This run uses the IHP SG13G2 PDK with a modified .lib file. The gates' delay, capacitance and power values were changed, so the results differ from those of the original IHP SG13G2. The other PDK files (.lef, .gds, wire RC) are unchanged.

### src/rtl/overlap_add_engine.sv
// Overlap/add sequencer for the AAC decoder: for each frame it reads the current window first half
// and the previous window second half from a per-channel slot ring, and streams the saturated sum.
module overlap_add_engine #(
  parameter int WIN_LEN   = 1024,
  parameter int WORD_LEN  = 16,
  parameter int NUM_SLOTS = 4,
  parameter int NUM_CH    = 2,
  parameter int ADDR_W    = 16,
  parameter int ADDR_BASE = 0,
  localparam int CH_W     = (NUM_CH > 1) ? $clog2(NUM_CH) : 1
) (
  input  logic                clk,
  input  logic                rst,
  input  logic                start,
  input  logic [CH_W-1:0]     ch_sel,
  output logic                busy,
  output logic                done,
  output logic [ADDR_W-1:0]   cur_addr,
  output logic [ADDR_W-1:0]   prev_addr,
  output logic                mem_rd_en,
  input  logic [WORD_LEN-1:0] cur_data,
  input  logic [WORD_LEN-1:0] prev_data,
  output logic [WORD_LEN-1:0] out_data,
  output logic                out_valid,
  input  logic                out_ready
);

  localparam int HALF_LEN = WIN_LEN / 2;
  localparam int IDX_W    = $clog2(HALF_LEN);
  localparam int SLOT_W   = $clog2(NUM_SLOTS);
  localparam logic [IDX_W-1:0]    LAST_IDX = IDX_W'(HALF_LEN - 1);
  localparam logic [WORD_LEN-1:0] SAT_MAX  = {1'b0, {(WORD_LEN-1){1'b1}}};
  localparam logic [WORD_LEN-1:0] SAT_MIN  = {1'b1, {(WORD_LEN-1){1'b0}}};

  typedef enum logic [2:0] {IDLE, FETCH, WAIT_MEM, OUT, DONE} stateT;

  stateT             stateQ, stateD;
  logic [CH_W-1:0]   chQ;
  logic [IDX_W-1:0]  idxQ;
  logic [SLOT_W-1:0] slotQ [NUM_CH];
  logic              firstFrameQ [NUM_CH];

  logic              startOk;
  logic [CH_W-1:0]   fetchCh;
  logic [IDX_W-1:0]  fetchIdx;
  logic [SLOT_W-1:0] fetchSlot, prevSlot;
  logic [WORD_LEN:0] sumWide;
  logic [WORD_LEN-1:0] satSum;

  // Offset within the ring region: ((ch*NUM_SLOTS + slot)*WIN_LEN) + offset
  function automatic logic [ADDR_W-1:0] addrOf(input logic [CH_W-1:0] ch,
                                               input logic [SLOT_W-1:0] slot,
                                               input logic [IDX_W:0] offset);
    return ADDR_W'(ADDR_BASE + (32'(ch) * NUM_SLOTS + 32'(slot)) * WIN_LEN) + ADDR_W'(offset);
  endfunction

  assign startOk = start && (32'(ch_sel) < NUM_CH);

  always_comb begin
    stateD = stateQ;
    busy   = (stateQ != IDLE);
    done   = (stateQ == DONE);
    case (stateQ)
      IDLE:     if (startOk) stateD = FETCH;
      FETCH:    stateD = WAIT_MEM;
      WAIT_MEM: stateD = OUT;
      OUT:      if (out_ready) stateD = (idxQ == LAST_IDX) ? DONE : FETCH;
      DONE:     stateD = IDLE;
      default:  stateD = IDLE;
    endcase
  end

  // Addresses for the next fetch: the first sample when a frame is accepted, otherwise idx+1
  always_comb begin
    fetchCh  = chQ;
    fetchIdx = idxQ + IDX_W'(1);
    if (stateQ == IDLE) begin
      fetchCh  = ch_sel;
      fetchIdx = '0;
    end
    fetchSlot = slotQ[fetchCh];
    prevSlot  = fetchSlot - SLOT_W'(1);
  end

  // The previous half is masked on a channel's first frame since no earlier window exists yet
  always_comb begin
    sumWide = {cur_data[WORD_LEN-1], cur_data}
            + (firstFrameQ[chQ] ? '0 : {prev_data[WORD_LEN-1], prev_data});
    satSum  = sumWide[WORD_LEN-1:0];
    if (sumWide[WORD_LEN] != sumWide[WORD_LEN-1])
      satSum = sumWide[WORD_LEN] ? SAT_MIN : SAT_MAX;
  end

  always_ff @(posedge clk or negedge rst) begin
    if (!rst) begin
      stateQ    <= IDLE;
      chQ       <= '0;
      idxQ      <= '0;
      cur_addr  <= '0;
      prev_addr <= '0;
      mem_rd_en <= 1'b0;
      out_data  <= '0;
      out_valid <= 1'b0;
      for (int c = 0; c < NUM_CH; c++) begin
        slotQ[c]       <= '0;
        firstFrameQ[c] <= 1'b1;
      end
    end else begin
      stateQ    <= stateD;
      mem_rd_en <= 1'b0;
      case (stateQ)
        IDLE: begin
          if (startOk) begin
            chQ       <= ch_sel;
            idxQ      <= '0;
            cur_addr  <= addrOf(fetchCh, fetchSlot, {1'b0, fetchIdx});
            prev_addr <= addrOf(fetchCh, prevSlot, {1'b1, fetchIdx});
            mem_rd_en <= 1'b1;
          end
        end
        WAIT_MEM: begin
          out_data  <= satSum;
          out_valid <= 1'b1;
        end
        OUT: begin
          if (out_ready) begin
            out_valid <= 1'b0;
            if (idxQ != LAST_IDX) begin
              idxQ      <= fetchIdx;
              cur_addr  <= addrOf(fetchCh, fetchSlot, {1'b0, fetchIdx});
              prev_addr <= addrOf(fetchCh, prevSlot, {1'b1, fetchIdx});
              mem_rd_en <= 1'b1;
            end
          end
        end
        DONE: begin
          slotQ[chQ]       <= slotQ[chQ] + SLOT_W'(1);
          firstFrameQ[chQ] <= 1'b0;
        end
        default: ;
      endcase
    end
  end

endmodule
### config.mk
export PLATFORM = ihp-sg13g2
export DESIGN_NAME = overlap_add_engine
export DESIGN_NICKNAME = d
export VERILOG_FILES = /design/src/rtl/overlap_add_engine.sv
export SDC_FILE = /design/constraint.sdc
export NUM_CORES = 1
export LEC_CHECK = 0
export ABC_AREA = 1
export BUFFER_PORTS_ARGS = -buffer_cell sg13g2_buf_2
export CAP_MARGIN = 20
export CELL_PAD_IN_SITES_DETAIL_PLACEMENT = 2
export CELL_PAD_IN_SITES_GLOBAL_PLACEMENT = 2
export CORE_MARGIN = 25
export CORE_UTILIZATION = 30
export CTS_CLUSTER_DIAMETER = 150
export DETAILED_ROUTE_END_ITERATION = 16
export LIB_FILES = /design/modified/sg13g2_stdcell_typ_1p20V_25C.lib
export PLACE_DENSITY_LB_ADDON = 0.1
export SLEW_MARGIN = 20
export SYNTH_ARGS = -nofsm -noshare
export SYNTH_HDL_FRONTEND = slang
export SYNTH_SLANG_ARGS = --single-unit
### constraint.sdc
create_clock -name clk -period 1.7 [get_ports clk]
set_clock_uncertainty 0.1 [all_clocks]
set_input_delay 0.255 -clock clk [delete_from_list [all_inputs] [get_ports clk]]
set_output_delay 0.255 -clock clk [all_outputs]
set_load 0.02 [all_outputs]
### ihp-sg13g2_excerpts/config.mk
# Some lines of ihp-sg13g2/config.mk
# The design's config.mk overrides what is set with ?=.
export DONT_USE_CELLS += \
sg13g2_lgcp_1 \
sg13g2_sighold \
sg13g2_slgcp_1 \
sg13g2_dfrbp_2
export MIN_ROUTING_LAYER    ?= Metal2
export MAX_ROUTING_LAYER    ?= Metal5
### ihp-sg13g2_excerpts/tech.lef
# Some lines of ihp-sg13g2/lef/sg13g2_tech.lef
LAYER Metal1
  TYPE ROUTING ;
  DIRECTION HORIZONTAL ;
  PITCH 0.42 ;
  WIDTH 0.16 ;
END Metal1
LAYER Metal2
  TYPE ROUTING ;
  DIRECTION VERTICAL ;
  PITCH 0.48 ;
  WIDTH 0.20 ;
END Metal2
LAYER Metal3
  TYPE ROUTING ;
  DIRECTION HORIZONTAL ;
  PITCH 0.42 ;
  WIDTH 0.20 ;
END Metal3
LAYER Metal4
  TYPE ROUTING ;
  DIRECTION VERTICAL ;
  PITCH 0.48 ;
  WIDTH 0.20 ;
END Metal4
LAYER Metal5
  TYPE ROUTING ;
  DIRECTION HORIZONTAL ;
  PITCH 0.42 ;
  WIDTH 0.20 ;
END Metal5
# Some lines of ihp-sg13g2/lef/sg13g2_stdcell.lef
SITE CoreSite
  CLASS CORE ;
  SIZE 0.48 BY 3.78 ;
END CoreSite
### ihp-sg13g2_excerpts/setRC.tcl
# Some lines of ihp-sg13g2/setRC.tcl
# Resistance in kohm and capacitance in pF, per um of wire. Final timing uses extracted values instead.
set_layer_rc -layer Metal2 -resistance 2.53519E-03 -capacitance 1.69121E-04
set_layer_rc -layer Metal3 -resistance 1.54329E-03 -capacitance 1.82832E-04
set_layer_rc -layer Metal4 -resistance 6.31424E-04 -capacitance 1.66454E-04
set_layer_rc -layer Metal5 -resistance 6.84051E-04 -capacitance 8.57431E-05
set_wire_rc -signal -resistance 2.07259E-03 -capacitance 1.73072E-04
set_wire_rc -clock -resistance 2.48603E-03 -capacitance 1.44812E-04
### ihp-sg13g2_excerpts/modified/cells.lib
/* modified .lib: these are not the original PDK's values */
/* An excerpt, not the whole library; the values are the modified ones that the flow read. It holds,
   for a selection of cell families, the type with the most instances after synthesis (run 1). Some
   cells of the worst setup path after layout (run 1) are included. Some of that path's arcs have
   their delay table, with only the index points near the path's slews and loads. Of an arc's
   conditions, only those that set its delay on the path are kept. The other tables are samples, cut
   to their first index points. Everything else is left out. */
/* /design/modified/sg13g2_stdcell_typ_1p20V_25C.lib (modified) */
library (sg13g2_stdcell_typ_1p20V_25C) {
  delay_model : table_lookup;
  capacitive_load_unit (1,pf);
  leakage_power_unit : "1pW";
  time_unit : "1ns";
  voltage_unit : "1V";
  nom_voltage : 1.2;
  power_lut_template (POWER_7x7ds1) {
    variable_1 : input_transition_time;
    variable_2 : total_output_net_capacitance;
  }
  lu_table_template (TIMING_DELAY_7x7ds1) {
    variable_1 : input_net_transition;
    variable_2 : total_output_net_capacitance;
  }
  power_lut_template (passive_POWER_7x1ds1) {
    variable_1 : input_transition_time;
  }
  cell (sg13g2_a21oi_1) {
    area : 9.072;
    cell_leakage_power : 179.729;
    pin (Y) {
      direction : "output";
      function : "!((A1*A2)+B1)";
      max_capacitance : 0.3;
      timing () {
        related_pin : "A1";
        timing_sense : negative_unate;
        timing_type : combinational;
        cell_rise (TIMING_DELAY_7x7ds1) {
          index_1 ("0.0186, 0.0966, 0.174");
          index_2 ("0.001, 0.0234");
          values ( \
            "0.0361209, 0.137601", \
            "0.0559388, 0.162595", \
            "0.0667872, 0.183608" \
          );
        }
      }
      internal_power () {
        related_pin : "B1";
        rise_power (POWER_7x7ds1) {
          index_1 ("0.0186, 0.0966, 0.174");
          index_2 ("0.001, 0.0234");
          values ( \
            "0.00211659, 0.00253889", \
            "0.00206049, 0.00230401", \
            "0.00220583, 0.00223176" \
          );
        }
      }
    }
    pin (A1) {
      direction : "input";
      capacitance : 0.00340573;
      rise_capacitance : 0.00337409;
      fall_capacitance : 0.00343737;
    }
    pin (A2) {
      direction : "input";
      capacitance : 0.00344592;
      rise_capacitance : 0.00349828;
      fall_capacitance : 0.00339357;
    }
    pin (B1) {
      direction : "input";
      capacitance : 0.00325247;
      rise_capacitance : 0.00333214;
      fall_capacitance : 0.0031728;
    }
  }
  cell (sg13g2_and3_1) {
    area : 12.7008;
    cell_leakage_power : 239.059;
    pin (X) {
      direction : "output";
      function : "(A*B*C)";
      max_capacitance : 0.3;
      timing () {
        related_pin : "A";
        timing_sense : positive_unate;
        timing_type : combinational;
        cell_rise (TIMING_DELAY_7x7ds1) {
          index_1 ("0.0186, 0.0966");
          index_2 ("0.001, 0.0234");
          values ( \
            "0.0863044, 0.158888", \
            "0.116832, 0.189905" \
          );
        }
      }
    }
    pin (A) {
      direction : "input";
      capacitance : 0.00256108;
      rise_capacitance : 0.00255389;
      fall_capacitance : 0.00256826;
    }
    pin (B) {
      direction : "input";
      capacitance : 0.00253955;
      rise_capacitance : 0.0025821;
      fall_capacitance : 0.00249701;
    }
    pin (C) {
      direction : "input";
      capacitance : 0.0025477;
      rise_capacitance : 0.00260238;
      fall_capacitance : 0.00249303;
    }
  }
  cell (sg13g2_buf_1) {
    area : 7.2576;
    cell_leakage_power : 163.269;
    pin (X) {
      direction : "output";
      function : "A";
      max_capacitance : 0.3;
      timing () {
        related_pin : "A";
        timing_sense : positive_unate;
        timing_type : combinational;
        cell_rise (TIMING_DELAY_7x7ds1) {
          index_1 ("0.0186, 0.0966, 0.174");
          index_2 ("0.001, 0.0234");
          values ( \
            "0.0412517, 0.0957114", \
            "0.0688687, 0.123859", \
            "0.086144, 0.141747" \
          );
        }
      }
    }
    pin (A) {
      direction : "input";
      capacitance : 0.00332718;
      rise_capacitance : 0.00337031;
      fall_capacitance : 0.00328405;
    }
  }
  cell (sg13g2_dfrbpq_1) {
    area : 48.9888;
    cell_leakage_power : 581.988;
    pin (Q) {
      direction : "output";
      function : "IQ";
      max_capacitance : 0.3;
    }
    pin (CLK) {
      direction : "input";
      capacitance : 0.00357289;
      rise_capacitance : 0.00383046;
      fall_capacitance : 0.00327238;
      internal_power () {
        rise_power (passive_POWER_7x1ds1) {
          index_1 ("0.0186, 0.0966");
          values ( \
            "0.00972118, 0.00938124" \
          );
        }
      }
    }
    pin (D) {
      direction : "input";
      capacitance : 0.00183131;
      rise_capacitance : 0.00181829;
      fall_capacitance : 0.00184434;
    }
    pin (RESET_B) {
      direction : "input";
      capacitance : 0.00656179;
      rise_capacitance : 0.0065746;
      fall_capacitance : 0.00655111;
    }
    ff (IQ,IQN) {
      clear : "RESET_B'";
      clocked_on : "CLK";
      next_state : "D";
    }
  }
  cell (sg13g2_dfrbpq_2) {
    area : 50.8032;
    pin (Q) {
      direction : "output";
      function : "IQ";
      max_capacitance : 0.6;
      timing () {
        related_pin : "CLK";
        timing_sense : non_unate;
        timing_type : rising_edge;
        cell_rise (TIMING_DELAY_7x7ds1) {
          index_1 ("0.0186, 0.0966, 0.174");
          index_2 ("0.001, 0.0468");
          values ( \
            "0.185902, 0.265562", \
            "0.227581, 0.307231", \
            "0.256094, 0.335726" \
          );
        }
      }
    }
    pin (CLK) {
      direction : "input";
      capacitance : 0.00358499;
      rise_capacitance : 0.003843;
      fall_capacitance : 0.00328397;
    }
    pin (D) {
      direction : "input";
      capacitance : 0.00183603;
      rise_capacitance : 0.0018232;
      fall_capacitance : 0.00184888;
    }
    pin (RESET_B) {
      direction : "input";
      capacitance : 0.00661863;
      rise_capacitance : 0.00663199;
      fall_capacitance : 0.0066075;
    }
    ff (IQ,IQN) {
      clear : "RESET_B'";
      clocked_on : "CLK";
      next_state : "D";
    }
  }
  cell (sg13g2_inv_1) {
    area : 5.4432;
    cell_leakage_power : 69.3035;
    pin (Y) {
      direction : "output";
      function : "!(A)";
      max_capacitance : 0.3;
    }
    pin (A) {
      direction : "input";
      capacitance : 0.00381371;
      rise_capacitance : 0.00388254;
      fall_capacitance : 0.00374489;
    }
  }
  cell (sg13g2_inv_4) {
    area : 10.8864;
    pin (Y) {
      direction : "output";
      function : "!(A)";
      max_capacitance : 1.2;
      timing () {
        related_pin : "A";
        timing_sense : negative_unate;
        timing_type : combinational;
        cell_fall (TIMING_DELAY_7x7ds1) {
          index_1 ("0.0186, 0.0966");
          index_2 ("0.001, 0.0936, 0.156");
          values ( \
            "0.0126864, 0.0562492, 0.0834155", \
            "0.0249446, 0.0917881, 0.121341" \
          );
        }
      }
    }
    pin (A) {
      direction : "input";
      capacitance : 0.0149241;
      rise_capacitance : 0.0151917;
      fall_capacitance : 0.0146563;
    }
  }
  cell (sg13g2_mux2_1) {
    area : 18.144;
    cell_leakage_power : 307.924;
    pin (X) {
      direction : "output";
      function : "(!S*A0)+(S*A1)";
      max_capacitance : 0.3;
      timing () {
        related_pin : "A0";
        timing_sense : positive_unate;
        timing_type : combinational;
        cell_rise (TIMING_DELAY_7x7ds1) {
          index_1 ("0.0186, 0.0966");
          index_2 ("0.001, 0.0234, 0.039");
          values ( \
            "0.0544337, 0.103091, 0.133675", \
            "0.0789026, 0.127789, 0.15844" \
          );
        }
      }
    }
    pin (A0) {
      direction : "input";
      capacitance : 0.00408741;
      rise_capacitance : 0.00414982;
      fall_capacitance : 0.00402498;
    }
    pin (A1) {
      direction : "input";
      capacitance : 0.00424038;
      rise_capacitance : 0.00430254;
      fall_capacitance : 0.00417821;
    }
    pin (S) {
      direction : "input";
      capacitance : 0.00742396;
      rise_capacitance : 0.00749199;
      fall_capacitance : 0.00735592;
    }
  }
  cell (sg13g2_nand2_1) {
    area : 7.2576;
    cell_leakage_power : 152.742;
    pin (Y) {
      direction : "output";
      function : "!(A*B)";
      max_capacitance : 0.3;
      timing () {
        related_pin : "A";
        timing_sense : negative_unate;
        timing_type : combinational;
        cell_rise (TIMING_DELAY_7x7ds1) {
          index_1 ("0.0186, 0.0966");
          index_2 ("0.001, 0.0234");
          values ( \
            "0.0213549, 0.0816487", \
            "0.0410833, 0.121742" \
          );
        }
      }
    }
    pin (A) {
      direction : "input";
      capacitance : 0.00294365;
      rise_capacitance : 0.00298619;
      fall_capacitance : 0.0029011;
    }
    pin (B) {
      direction : "input";
      capacitance : 0.00303768;
      rise_capacitance : 0.00315795;
      fall_capacitance : 0.0029174;
    }
  }
  cell (sg13g2_nor2_1) {
    area : 7.2576;
    cell_leakage_power : 160.872;
    pin (Y) {
      direction : "output";
      function : "!(A+B)";
      max_capacitance : 0.3;
      internal_power () {
        related_pin : "B";
        rise_power (POWER_7x7ds1) {
          index_1 ("0.0186, 0.0966");
          index_2 ("0.001, 0.0234");
          values ( \
            "0.00188939, 0.00224278", \
            "0.00181883, 0.00202853" \
          );
        }
      }
    }
    pin (A) {
      direction : "input";
      capacitance : 0.00337515;
      rise_capacitance : 0.00334352;
      fall_capacitance : 0.00340679;
    }
    pin (B) {
      direction : "input";
      capacitance : 0.00324016;
      rise_capacitance : 0.00332197;
      fall_capacitance : 0.00315833;
    }
  }
  cell (sg13g2_nor3_2) {
    area : 16.3296;
    pin (Y) {
      direction : "output";
      function : "!(A+B+C)";
      max_capacitance : 0.6;
      timing () {
        related_pin : "C";
        timing_sense : negative_unate;
        timing_type : combinational;
        cell_fall (TIMING_DELAY_7x7ds1) {
          index_1 ("0.0966, 0.174, 0.3294");
          index_2 ("0.001, 0.0468");
          values ( \
            "0.032109, 0.0898811", \
            "0.040249, 0.115586", \
            "0.0501121, 0.154027" \
          );
        }
      }
    }
    pin (A) {
      direction : "input";
      capacitance : 0.00639326;
      rise_capacitance : 0.00632024;
      fall_capacitance : 0.00646627;
    }
    pin (B) {
      direction : "input";
      capacitance : 0.0063845;
      rise_capacitance : 0.00638267;
      fall_capacitance : 0.00638632;
    }
    pin (C) {
      direction : "input";
      capacitance : 0.00618475;
      rise_capacitance : 0.0063749;
      fall_capacitance : 0.0059946;
    }
  }
  cell (sg13g2_o21ai_1) {
    area : 9.072;
    cell_leakage_power : 217.821;
    pin (Y) {
      direction : "output";
      function : "!((A1+A2)*B1)";
      max_capacitance : 0.3;
      timing () {
        related_pin : "A1";
        timing_sense : negative_unate;
        timing_type : combinational;
        cell_rise (TIMING_DELAY_7x7ds1) {
          index_1 ("0.0186, 0.0966, 0.174");
          index_2 ("0.001, 0.0234");
          values ( \
            "0.0454522, 0.152066", \
            "0.0648368, 0.174102", \
            "0.0774411, 0.19296" \
          );
        }
      }
    }
    pin (A1) {
      direction : "input";
      capacitance : 0.00458531;
      rise_capacitance : 0.00471128;
      fall_capacitance : 0.00445933;
    }
    pin (A2) {
      direction : "input";
      capacitance : 0.00454322;
      rise_capacitance : 0.00479745;
      fall_capacitance : 0.00428898;
    }
    pin (B1) {
      direction : "input";
      capacitance : 0.0043651;
      rise_capacitance : 0.00448748;
      fall_capacitance : 0.00424271;
    }
  }
  cell (sg13g2_or2_2) {
    area : 10.8864;
    cell_leakage_power : 195.018;
    pin (X) {
      direction : "output";
      function : "(A+B)";
      max_capacitance : 0.6;
      timing () {
        related_pin : "A";
        timing_sense : positive_unate;
        timing_type : combinational;
        cell_rise (TIMING_DELAY_7x7ds1) {
          index_1 ("0.0186, 0.0966, 0.174");
          index_2 ("0.001, 0.0468, 0.078");
          values ( \
            "0.0565908, 0.117459, 0.154565", \
            "0.0919037, 0.153425, 0.190516", \
            "0.116027, 0.17937, 0.2164" \
          );
        }
      }
    }
    pin (A) {
      direction : "input";
      capacitance : 0.00365957;
      rise_capacitance : 0.00364211;
      fall_capacitance : 0.00367705;
    }
    pin (B) {
      direction : "input";
      capacitance : 0.00340261;
      rise_capacitance : 0.00348068;
      fall_capacitance : 0.00332452;
    }
  }
  cell (sg13g2_tielo) {
    area : 7.2576;
    cell_leakage_power : 69.9961;
    pin (L_LO) {
      direction : "output";
      function : "0";
    }
  }
  cell (sg13g2_xor2_1) {
    area : 14.5152;
    cell_leakage_power : 290.163;
    pin (X) {
      direction : "output";
      function : "(A^B)";
      max_capacitance : 0.3;
      timing () {
        related_pin : "B";
        timing_sense : positive_unate;
        timing_type : combinational;
        when : "!A";
        cell_fall (TIMING_DELAY_7x7ds1) {
          index_1 ("0.0186, 0.0966");
          index_2 ("0.001, 0.0234");
          values ( \
            "0.0809645, 0.141876", \
            "0.112178, 0.174534" \
          );
        }
      }
    }
    pin (A) {
      direction : "input";
      capacitance : 0.00637725;
      rise_capacitance : 0.00645315;
      fall_capacitance : 0.00630134;
    }
    pin (B) {
      direction : "input";
      capacitance : 0.00570053;
      rise_capacitance : 0.00579061;
      fall_capacitance : 0.00561044;
    }
  }
}
# results with the modified .lib
Use of the excerpt's cells after synthesis (run 1)
Cells by type
  nor2_1: count 76, area of all instances 551.6 µm²
  dfrbpq_1: count 52, area of all instances 2547.4 µm²
  inv_1: count 50, area of all instances 272.2 µm²
  a21oi_1: count 42, area of all instances 381.0 µm²
  o21ai_1: count 29, area of all instances 263.1 µm²
  buf_1: count 20, area of all instances 145.2 µm²
  nand2_1: count 18, area of all instances 130.6 µm²
  xor2_1: count 10, area of all instances 145.2 µm²
  nor3_2: count 6, area of all instances 98.0 µm²
  and3_1: count 3, area of all instances 38.1 µm²
  inv_4: count 2, area of all instances 21.8 µm²
  mux2_1: count 1, area of all instances 18.1 µm²
  or2_2: count 1, area of all instances 10.9 µm²
  tielo: count 1, area of all instances 7.3 µm²
  types not in the excerpt (18): count 84, area of all instances 938.0 µm²
  all cells: count 395, area of all instances 5568.4 µm²

Slew, load and delay along the final worst setup path (run 1)
Loads are pin plus wire capacitance. Wire resistance can move a delay away from a plain table lookup.
Start of the path
  path kind: register -> register
  launch clock arrival: 0.2107 ns
Arcs
  dfrbpq_2: arc CLK->Q, edge in and out rise->rise, input wire delay 0.0000 ns, input transition 0.0435 ns, fanout 3, output load 0.0279 pF, arc delay 0.2460 ns, arrival at the output 0.4566 ns
  inv_4: arc A->Y, edge in and out rise->fall, input wire delay 0.0002 ns, input transition 0.0753 ns, fanout 3, output load 0.0156 pF, arc delay 0.0311 ns, arrival at the output 0.4879 ns
  nor2_2: arc B->Y, edge in and out fall->rise, input wire delay 0.0001 ns, input transition 0.0207 ns, fanout 3, output load 0.0310 pF, arc delay 0.0903 ns, arrival at the output 0.5783 ns
  nor3_2: arc C->Y, edge in and out rise->fall, input wire delay 0.0006 ns, input transition 0.1047 ns, fanout 2, output load 0.0154 pF, arc delay 0.0516 ns, arrival at the output 0.6305 ns
  nor2b_2: arc A->Y, edge in and out fall->rise, input wire delay 0.0002 ns, input transition 0.0391 ns, fanout 2, output load 0.0171 pF, arc delay 0.0630 ns, arrival at the output 0.6937 ns
  buf_1: arc A->X, edge in and out rise->rise, input wire delay 0.0004 ns, input transition 0.0648 ns, fanout 1, output load 0.0080 pF, arc delay 0.0748 ns, arrival at the output 0.7688 ns
  buf_1: arc A->X, edge in and out rise->rise, input wire delay 0.0001 ns, input transition 0.0354 ns, fanout 1, output load 0.0087 pF, arc delay 0.0659 ns, arrival at the output 0.8348 ns
  buf_1: arc A->X, edge in and out rise->rise, input wire delay 0.0001 ns, input transition 0.0368 ns, fanout 1, output load 0.0112 pF, arc delay 0.0723 ns, arrival at the output 0.9073 ns
  buf_1: arc A->X, edge in and out rise->rise, input wire delay 0.0003 ns, input transition 0.0448 ns, fanout 1, output load 0.0146 pF, arc delay 0.0835 ns, arrival at the output 0.9911 ns
  buf_1: arc A->X, edge in and out rise->rise, input wire delay 0.0004 ns, input transition 0.0562 ns, fanout 1, output load 0.0117 pF, arc delay 0.0807 ns, arrival at the output 1.0721 ns
  buf_1: arc A->X, edge in and out rise->rise, input wire delay 0.0002 ns, input transition 0.0470 ns, fanout 1, output load 0.0111 pF, arc delay 0.0759 ns, arrival at the output 1.1482 ns
  buf_1: arc A->X, edge in and out rise->rise, input wire delay 0.0002 ns, input transition 0.0449 ns, fanout 1, output load 0.0098 pF, arc delay 0.0720 ns, arrival at the output 1.2205 ns
  (+2 left out)
  buf_1: arc A->X, edge in and out rise->rise, input wire delay 0.0001 ns, input transition 0.0286 ns, fanout 1, output load 0.0054 pF, arc delay 0.0556 ns, arrival at the output 1.3960 ns
  buf_1: arc A->X, edge in and out rise->rise, input wire delay 0.0000 ns, input transition 0.0263 ns, fanout 1, output load 0.0046 pF, arc delay 0.0528 ns, arrival at the output 1.4489 ns
  buf_1: arc A->X, edge in and out rise->rise, input wire delay 0.0000 ns, input transition 0.0237 ns, fanout 1, output load 0.0068 pF, arc delay 0.0572 ns, arrival at the output 1.5061 ns
  buf_1: arc A->X, edge in and out rise->rise, input wire delay 0.0001 ns, input transition 0.0306 ns, fanout 1, output load 0.0124 pF, arc delay 0.0731 ns, arrival at the output 1.5793 ns
  buf_1: arc A->X, edge in and out rise->rise, input wire delay 0.0003 ns, input transition 0.0488 ns, fanout 1, output load 0.0089 pF, arc delay 0.0712 ns, arrival at the output 1.6508 ns
  buf_1: arc A->X, edge in and out rise->rise, input wire delay 0.0002 ns, input transition 0.0379 ns, fanout 1, output load 0.0052 pF, arc delay 0.0584 ns, arrival at the output 1.7094 ns
  buf_1: arc A->X, edge in and out rise->rise, input wire delay 0.0000 ns, input transition 0.0258 ns, fanout 1, output load 0.0057 pF, arc delay 0.0552 ns, arrival at the output 1.7646 ns
  nor2b_1: arc A->Y, edge in and out rise->fall, input wire delay 0.0001 ns, input transition 0.0270 ns, fanout 1, output load 0.0086 pF, arc delay 0.0315 ns, arrival at the output 1.7962 ns
  xor2_1: arc B->X, edge in and out fall->fall, input wire delay 0.0001 ns, input transition 0.0296 ns, fanout 1, output load 0.0143 pF, arc delay 0.1213 ns, arrival at the output 1.9176 ns
  nor2_2: arc B->Y, edge in and out fall->rise, input wire delay 0.0004 ns, input transition 0.1032 ns, fanout 1, output load 0.0130 pF, arc delay 0.0716 ns, arrival at the output 1.9896 ns
  nor2_2: arc B->Y, edge in and out rise->fall, input wire delay 0.0002 ns, input transition 0.0598 ns, fanout 1, output load 0.0065 pF, arc delay 0.0290 ns, arrival at the output 2.0188 ns
  nor2_1: arc B->Y, edge in and out fall->rise, input wire delay 0.0001 ns, input transition 0.0181 ns, fanout 1, output load 0.0025 pF, arc delay 0.0327 ns, arrival at the output 2.0516 ns
End of the path
  data arrival time: 2.0516 ns
  data required time: 1.6901 ns
  slack: -0.3616 ns

# results with the modified .lib
==> results of run 1 <==
power by group:
part           internal [W]  total (W)  switching, W
Sequential          0.00204    0.00226      0.000221
Clock              0.000170   0.000503      0.000333
Combinational      0.000990    0.00281       0.00182
Total               0.00320    0.00557       0.00237
routing by layer:
layer / GRT usage / up-vias / share of wire
Metal1: - / 1644 / -
Metal2: 0.164 / 1421 / 0.60
Metal3: 0.0817 / 48 / 0.37
Metal4: 0.000525 / 0 / 0.028
Metal5: 0 / - / 0
sequential cells by signal, summed over array words and instances, names as in the netlist:
signal / count
out_data: 16
mem_rd_en: 1
prev_addr: 12
firstFrameQ: 2
idxQ: 9
slotQ: 4
out_valid: 1
cur_addr: 3
stateQ: 3
chQ: 1
worst register-to-register path, delay by kind of cell, from the launching register on:
kind                   cells  stage delay (ns)
buffers and inverters     17             1.11
AND/OR/NAND/NOR            7             0.36
flip-flops                 1             0.25
XOR/XNOR                   1             0.12
synth_stat cells (2+ instances only):
| library cell | instances | area share |
|---|---|---|
| buf_4 | 2 | 0.0052 |
| inv_4 | 2 | 0.0039 |
| a21oi_1 | 42 | 0.068 |
| dfrbpq_1 | 52 | 0.46 |
| nand2b_1 | 10 | 0.016 |
| nor3_1 | 6 | 0.0098 |
| nand3b_1 | 2 | 0.0046 |
| nand3_1 | 15 | 0.024 |
| nor2b_1 | 14 | 0.023 |
| buf_1 | 20 | 0.026 |
| o21ai_1 | 29 | 0.047 |
| xnor2_1 | 8 | 0.021 |
| nor2_1 | 76 | 0.099 |
| nor2b_2 | 12 | 0.027 |
| nor3_2 | 6 | 0.018 |
| xor2_1 | 10 | 0.026 |
| and2_1 | 2 | 0.0033 |
| nand2_1 | 18 | 0.023 |
| and3_1 | 3 | 0.0068 |
| nor2_2 | 5 | 0.0098 |
| inv_1 | 50 | 0.049 |
worst max-delay path by stage:
| stage | cells after the start | slack, ns | endpoint |
|---|---|---|---|
| after global routing | 25 | -0.51 | out_data[1] |
| final | 25 | -0.36 | out_data[1] |
| after detailed placement | 25 | -0.17 | out_data[15] |
| after CTS | 25 | -0.1 | out_data[8] |
| after global placement | 25 | -0.13 | out_data[15] |
| after floorplan | 25 | 0.02 | out_data[2] |
final cells by class:
type | instances | area, um^2 | share of cell area
sequential | 52 | 2550 | 0.349
clock inverter | 4 | 21.8 | 0.00298
multi-input combinational | 264 | 2620 | 0.358
tie | 7 | 50.8 | 0.00694
clock buffer | 12 | 152 | 0.0208
timing repair buffer | 192 | 1620 | 0.221
inverter | 53 | 303 | 0.0414
cells in the final DEF (no fill, tap or decap), types with 15 or more instances in the layout:
master,n
buf_2,89
o21ai_1,29
buf_1,101
nor2b_2,15
nor2_2,34
nand3_1,15
inv_1,53
nor2_1,47
a21oi_1,42
dfrbpq_1,50
cells by family after synthesis:
logic type | Yosys count
buffers and inverters | 78
and+or+nand+nor | 171
other | 1
muxes | 1
DFF | 52
AOI/OAI and AO/OA | 74
xor gates and xnor gates | 18
metrics by stage:
step | total power, W | setup WS (ns) | area [um^2] | util
2_1_floorplan | 0.00388 | 0.0235 | 5610 | -
3_3_place_gp | 0.00465 | -0.125 | 6510 | 0.363
3_5_place_dp | 0.00472 | -0.168 | 6510 | 0.363
4_1_cts | 0.00537 | -0.0993 | 7020 | 0.392
5_1_grt | 0.00603 | -0.507 | 7320 | 0.409
6_report | 0.00557 | -0.362 | 7320 | 0.409
timing repair:
| action | CTS | global route |
|---|---|---|
| endpoints found under the setup margin | 16 | 40 |
| setup buffers | 43 | 25 |
| gates resized for setup | 9 | 40 |
| pin swaps | 7 | 14 |
==> impl_metrics.ini, run 1 <==
[status]
status = finished with violations
violations = negative setup slack

[clocking]
cts_max_path_buffers = 2
htreeDepth = 3
cts_hold_buf = 0
cts.sinks = 52
cts_tree = done
path_clk_slew_ns = 0.05
cts_made_buffers = 9
cts-root-buf = buf_4
clkLatencyLatePin_ns = 0.22

[power]
pwr_density_cell_nw_per_um2 = 762
cellLeakagePower_nw = 847
ir_worst_vdd_mv = 10.0

[hold_path]
min_path_type = in -> reg
holdPathEnd = chQ
min_from = start
hold_depth = 2

[critical_path]
critPathMaxStageDelay_ns = 0.25
reg2regPathDepth = 25
crit_path_start_kind = flop
arrival_ns = 2.05
worstSetupPathType = reg -> reg
r2r_start = chQ
crit_required_ns = 1.69
crit_start = chQ
crit_buf_inv = 17
r2r_slack_ns = -0.36
end_kind = flop
crit_top_cell = buf_1
path_delay_family = buffers and inverters
cpMaxStageDelayCell = dfrbpq_2
worst-path-max-fanout = 3
rr_endpoint = out_data[1]

[global_route]
antenna_found_initial = 0
grt_pass1_wl_um = 23000
grt_pass1_vias = 3429
grt_start_max_net_pins = 9
grtUsageTotal = 0.0591
grt-ovfl-total = 0

[route]
vias_per_cell = 5.33
post_drt_wl_per_cell_um = 27.0
drt_iter0_drc = 167
drt-metal2-wl_um = 9430
dr_wl_metal3_um = 5910
vias = 3113
postRouteAntennaNets = 0
metal4WireLength_um = 441
drc = 0
first_pass_iters = 4
wirelength_um = 15800

[synth]
syn_area_um2 = 5570
synth.area.mux_share = 0.00326
synth_xor_area_frac = 0.0469
yosys_warnings = 1
syn-instance-count = 395
synth.distinct_cells = 32
ys_ff_latch = 52
synth_area_per_cell_um2 = 14.1
ys.flop_type = dfrbpq_1
ys_seq_area_frac = 0.457
yosys.area_share.simple = 0.269
synth_comb_area_leader = simple AND/OR/NAND/NOR gates
synth_compound_area_frac = 0.123

[die]
die_x_um = 186
taps = 0
ios = 89
fp.dieH_um = 186
floorplan.initialDensity = 0.311
die_area_um2 = 34700
core.rowCount = 35
core_um2 = 17900

[finish]
area_growth_pct = 31.4
diodes = 0
nets = 616
n_fill_cell = 1295
layout-drive-gt1-share = 0.298
final_cells = 584

[timing]
slew_headroom = 0.893
drv_fanout = 0
setup_viol = 16
slew_viol_final = 0
rsz0062_at_grt = yes
tns_ns = -3.38
final.setup.worst_slack_ns = -0.362
fin_crit_sh = 1.21
max_freq_ghz = 0.485
whs_ns = 0.121
fin_crit_ns = 2.06
hold_viol_final = 0
worst_pin_slew_ns = 0.268

[placed_design]
place_congestion = 0.513
port_buffers = 81
hpwl_um = 11600
place_inst = 508

[job]
drv_cap = 0
No activity file was read; power rests on OpenSTA's default activity.
==> run 2: changes to the inputs <==
--- a/config.mk
+++ b/config.mk
@@ -11,7 +11,7 @@
 export CELL_PAD_IN_SITES_DETAIL_PLACEMENT = 2
 export CELL_PAD_IN_SITES_GLOBAL_PLACEMENT = 2
 export CORE_MARGIN = 25
-export CORE_UTILIZATION = 30
+export CORE_UTILIZATION = 33
 export CTS_CLUSTER_DIAMETER = 150
 export DETAILED_ROUTE_END_ITERATION = 16
 export LIB_FILES = /design/modified/sg13g2_stdcell_typ_1p20V_25C.lib
==> constraint.sdc (replaced) <==
create_clock -name clk -period 2.22 [get_ports clk]
set_clock_uncertainty 0.1 [all_clocks]
set_input_delay 0.333 -clock clk [delete_from_list [all_inputs] [get_ports clk]]
set_output_delay 0.333 -clock clk [all_outputs]
set_load 0.02 [all_outputs]
# results with the modified .lib
==> run 2 against run 1 <==
  * The run now ends clean
  * Worst setup slack gained 0.60 ns
  * Maximum frequency increased by 3.9%
  * Wire length is 18% lower
  * First-iteration DRC count fell by 47%
  * Combinational power is 39% lower
  * Clock-buffer cell count down 3
  * Register-to-register slack gained 0.60 ns
==> impl_metrics.ini, run 2 (same netlist as run 1, synthesis figures left out) <==
[status]
status = complete, no violations

[finish]
layout_commonest_cell = buf_2
top_register = out_data
reg.largest.list = out_data x16, prev_addr x12, idxQ x9
multi_input_area_um2 = 2460
diodes = 0
seqCellArea_um2 = 2550
layout-drive-gt1-share = 0.249
design_area_um2 = 6420
n_fill_cell = 1142
nets = 528
final_cells = 493
mostFrequentLayoutCells = 85 x buf_2, 76 x nor2_1, 54 x inv_1
area_growth_pct = 15.3
largest_register_ffs = 16

[placed_design]
dpl_cell_area_um2 = 6270
place_inst = 480
place_congestion = 0.498
hpwl_um = 11000
port_buffers = 81

[timing]
worst_pin_slew_ns = 0.268
hold_viol_final = 0
slew_headroom = 0.893
max_freq_ghz = 0.504
setup_viol = 0
slew_viol_final = 0
tns_ns = 0
rsz0062_at_grt = no
fin_crit_sh = 0.893
fin_crit_ns = 1.98
whs_ns = 0.203
drv_fanout = 0

[route]
postRouteAntennaNets = 0
first_pass_iters = 4
post_drt_wl_per_cell_um = 26.2
drc = 0
vias = 2645
wirelength_um = 12900
vias_per_cell = 5.37
drt_iter0_drc = 88

[clocking]
cts_tree = done
cts_hold_buf = 0
cts.sinks = 52
htreeDepth = 3
cts_made_buffers = 9
cts-root-buf = buf_4
cts_max_path_buffers = 2
clkLatencyLatePin_ns = 0.21
path_clk_slew_ns = 0.04
postCtsSetupRepairBufs = 0

[power]
intPower_w = 0.00225
p_clk_frac = 0.096
ir_worst_vdd_mv = 8.26
p_seq_frac = 0.453
cellLeakagePower_nw = 768
pwr_density_cell_nw_per_um2 = 593
power_w = 0.00381
switching_share = 0.408
p_comb_frac = 0.451
power_switching_w = 0.00156

[global_route]
grt_start_max_net_pins = 9
grt-ovfl-total = 0
grtUsageTotal = 0.0550
antenna_found_initial = 0
grt_pass1_vias = 3002
grt_pass1_wl_um = 19900

[hold_path]
hold_depth = 2
min_path_type = reg -> reg
min_from = out_data[8]
holdPathEnd = out_data[8]

[critical_path]
arrival_ns = 1.97
end_kind = flop
crit_start = chQ
crit_top_cell = nor2b_2
rr_endpoint = out_data[3]
crit_buf_inv = 6
cp_cell_sequence = nor2_2 > nor2_2 > buf_2 > buf_2 > buf_1 > a21oi_1 > inv_1 > nand2_1 > nor3_2 > nor2b_2 > nor3_2 > nor2b_2 > nor2b_2 > nor2b_2 > nor2b_2 > nor2b_2 > nor2b_2 > nor2b_2 > nor3_2 > nor2_2 > inv_4 > buf_1 > nor2_1 > nor2_1
crit_path_start_kind = flop
path_delay_family = simple AND/OR/NAND/NOR gates
crit_required_ns = 2.20
critPathMaxStageDelay_ns = 0.27
cpMaxStageDelayCell = dfrbpq_2
worstSetupPathType = reg -> reg
r2r_start = chQ
worst-path-max-fanout = 8
r2r_slack_ns = 0.24
reg2regPathDepth = 24

[die]
ios = 89
floorplan.initialDensity = 0.346
core_um2 = 16100
die_x_um = 180
die_area_um2 = 32400
taps = 0
fp.dieH_um = 180
core.rowCount = 33

[job]
drv_cap = 0
-- run 2: cell count changes in the layout (fill, tap and decap cells not counted), moves of 3 or more --
| cell | change |
|---|---|
| buf_2 | -4 |
| nand2_2 | -4 |
| buf_8 | -3 |
| buf_1 | -82 |
| nor2_2 | -29 |
| nor3_2 | -3 |
| nor2b_1 | +3 |
| nor3_1 | +3 |
| nor2_1 | +29 |
| nand2_1 | +4 |
| nor2b_2 | -3 |
-- run 2: per-layer routing --
layer   wire length, um  track usage
Metal4               49     0.000141
Metal5                0            0
Metal3             5420       0.0834
Metal2             7440        0.143
-- run 2: how the worst max path moves through the flow --
stage / end / slack, ns / cells past startpoint
6_report: out_data[3] / 0.24 / 24
5_1_grt: out_data[3] / 0.03 / 24
4_1_cts: out_data[3] / 0.06 / 24
3_5_place_dp: out_data[3] / 0.08 / 24
3_3_place_gp: out_data[3] / 0.14 / 24
2_1_floorplan: out_data[2] / 0.49 / 25
-- run 2: stage by stage --
step	setup WS (ns)	utilization
floorplan	0.487	-
global placement	0.140	0.389
detailed placement	0.0790	0.389
CTS	0.0637	0.399
global route	0.0303	0.399
finish	0.236	0.399
-- run 2: cell type report --
type,instances,area share
multi-input combinational,264,0.383
clock buffer,9,0.0203
timing repair buffer,104,0.142
inverter,53,0.0469
clock inverter,4,0.00339
tie,7,0.00791
sequential,52,0.397
-- run 2: power by group through the flow --
| stage | sequential (W) | clock, W | combinational (W) |
|---|---|---|---|
| after detailed placement | 0.00175 | 0 | 0.00176 |
| after global placement | 0.00174 | 0 | 0.00173 |
| final | 0.00173 | 0.000365 | 0.00172 |
| after global routing | 0.00176 | 0.000418 | 0.00196 |
| after floorplan | 0.00183 | 0 | 0.00114 |
| after CTS | 0.00173 | 0.000383 | 0.00177 |
-- run 2: repair_timing --
item	CTS	global route
gates resized for setup	0	2
hold endpoints to repair	0	0
setup endpoints to repair	0	12
-- run 2: worst register-to-register path, stage by stage (launching register included) --
cell	delay [ns]
dfrbpq_2	0.27
nor2_2	0.07
nor2_2	0.10
buf_2	0.11
buf_2	0.10
buf_1	0.09
a21oi_1	0.06
inv_1	0.04
nand2_1	0.11
nor3_2	0.09
nor2b_2	0.04
nor3_2	0.06
nor2b_2	0.05
nor2b_2	0.05
nor2b_2	0.03
nor2b_2	0.04
nor2b_2	0.03
nor2b_2	0.04
nor2b_2	0.04
nor3_2	0.06
nor2_2	0.04
inv_4	0.03
buf_1	0.12
nor2_1	0.05
nor2_1	0.04
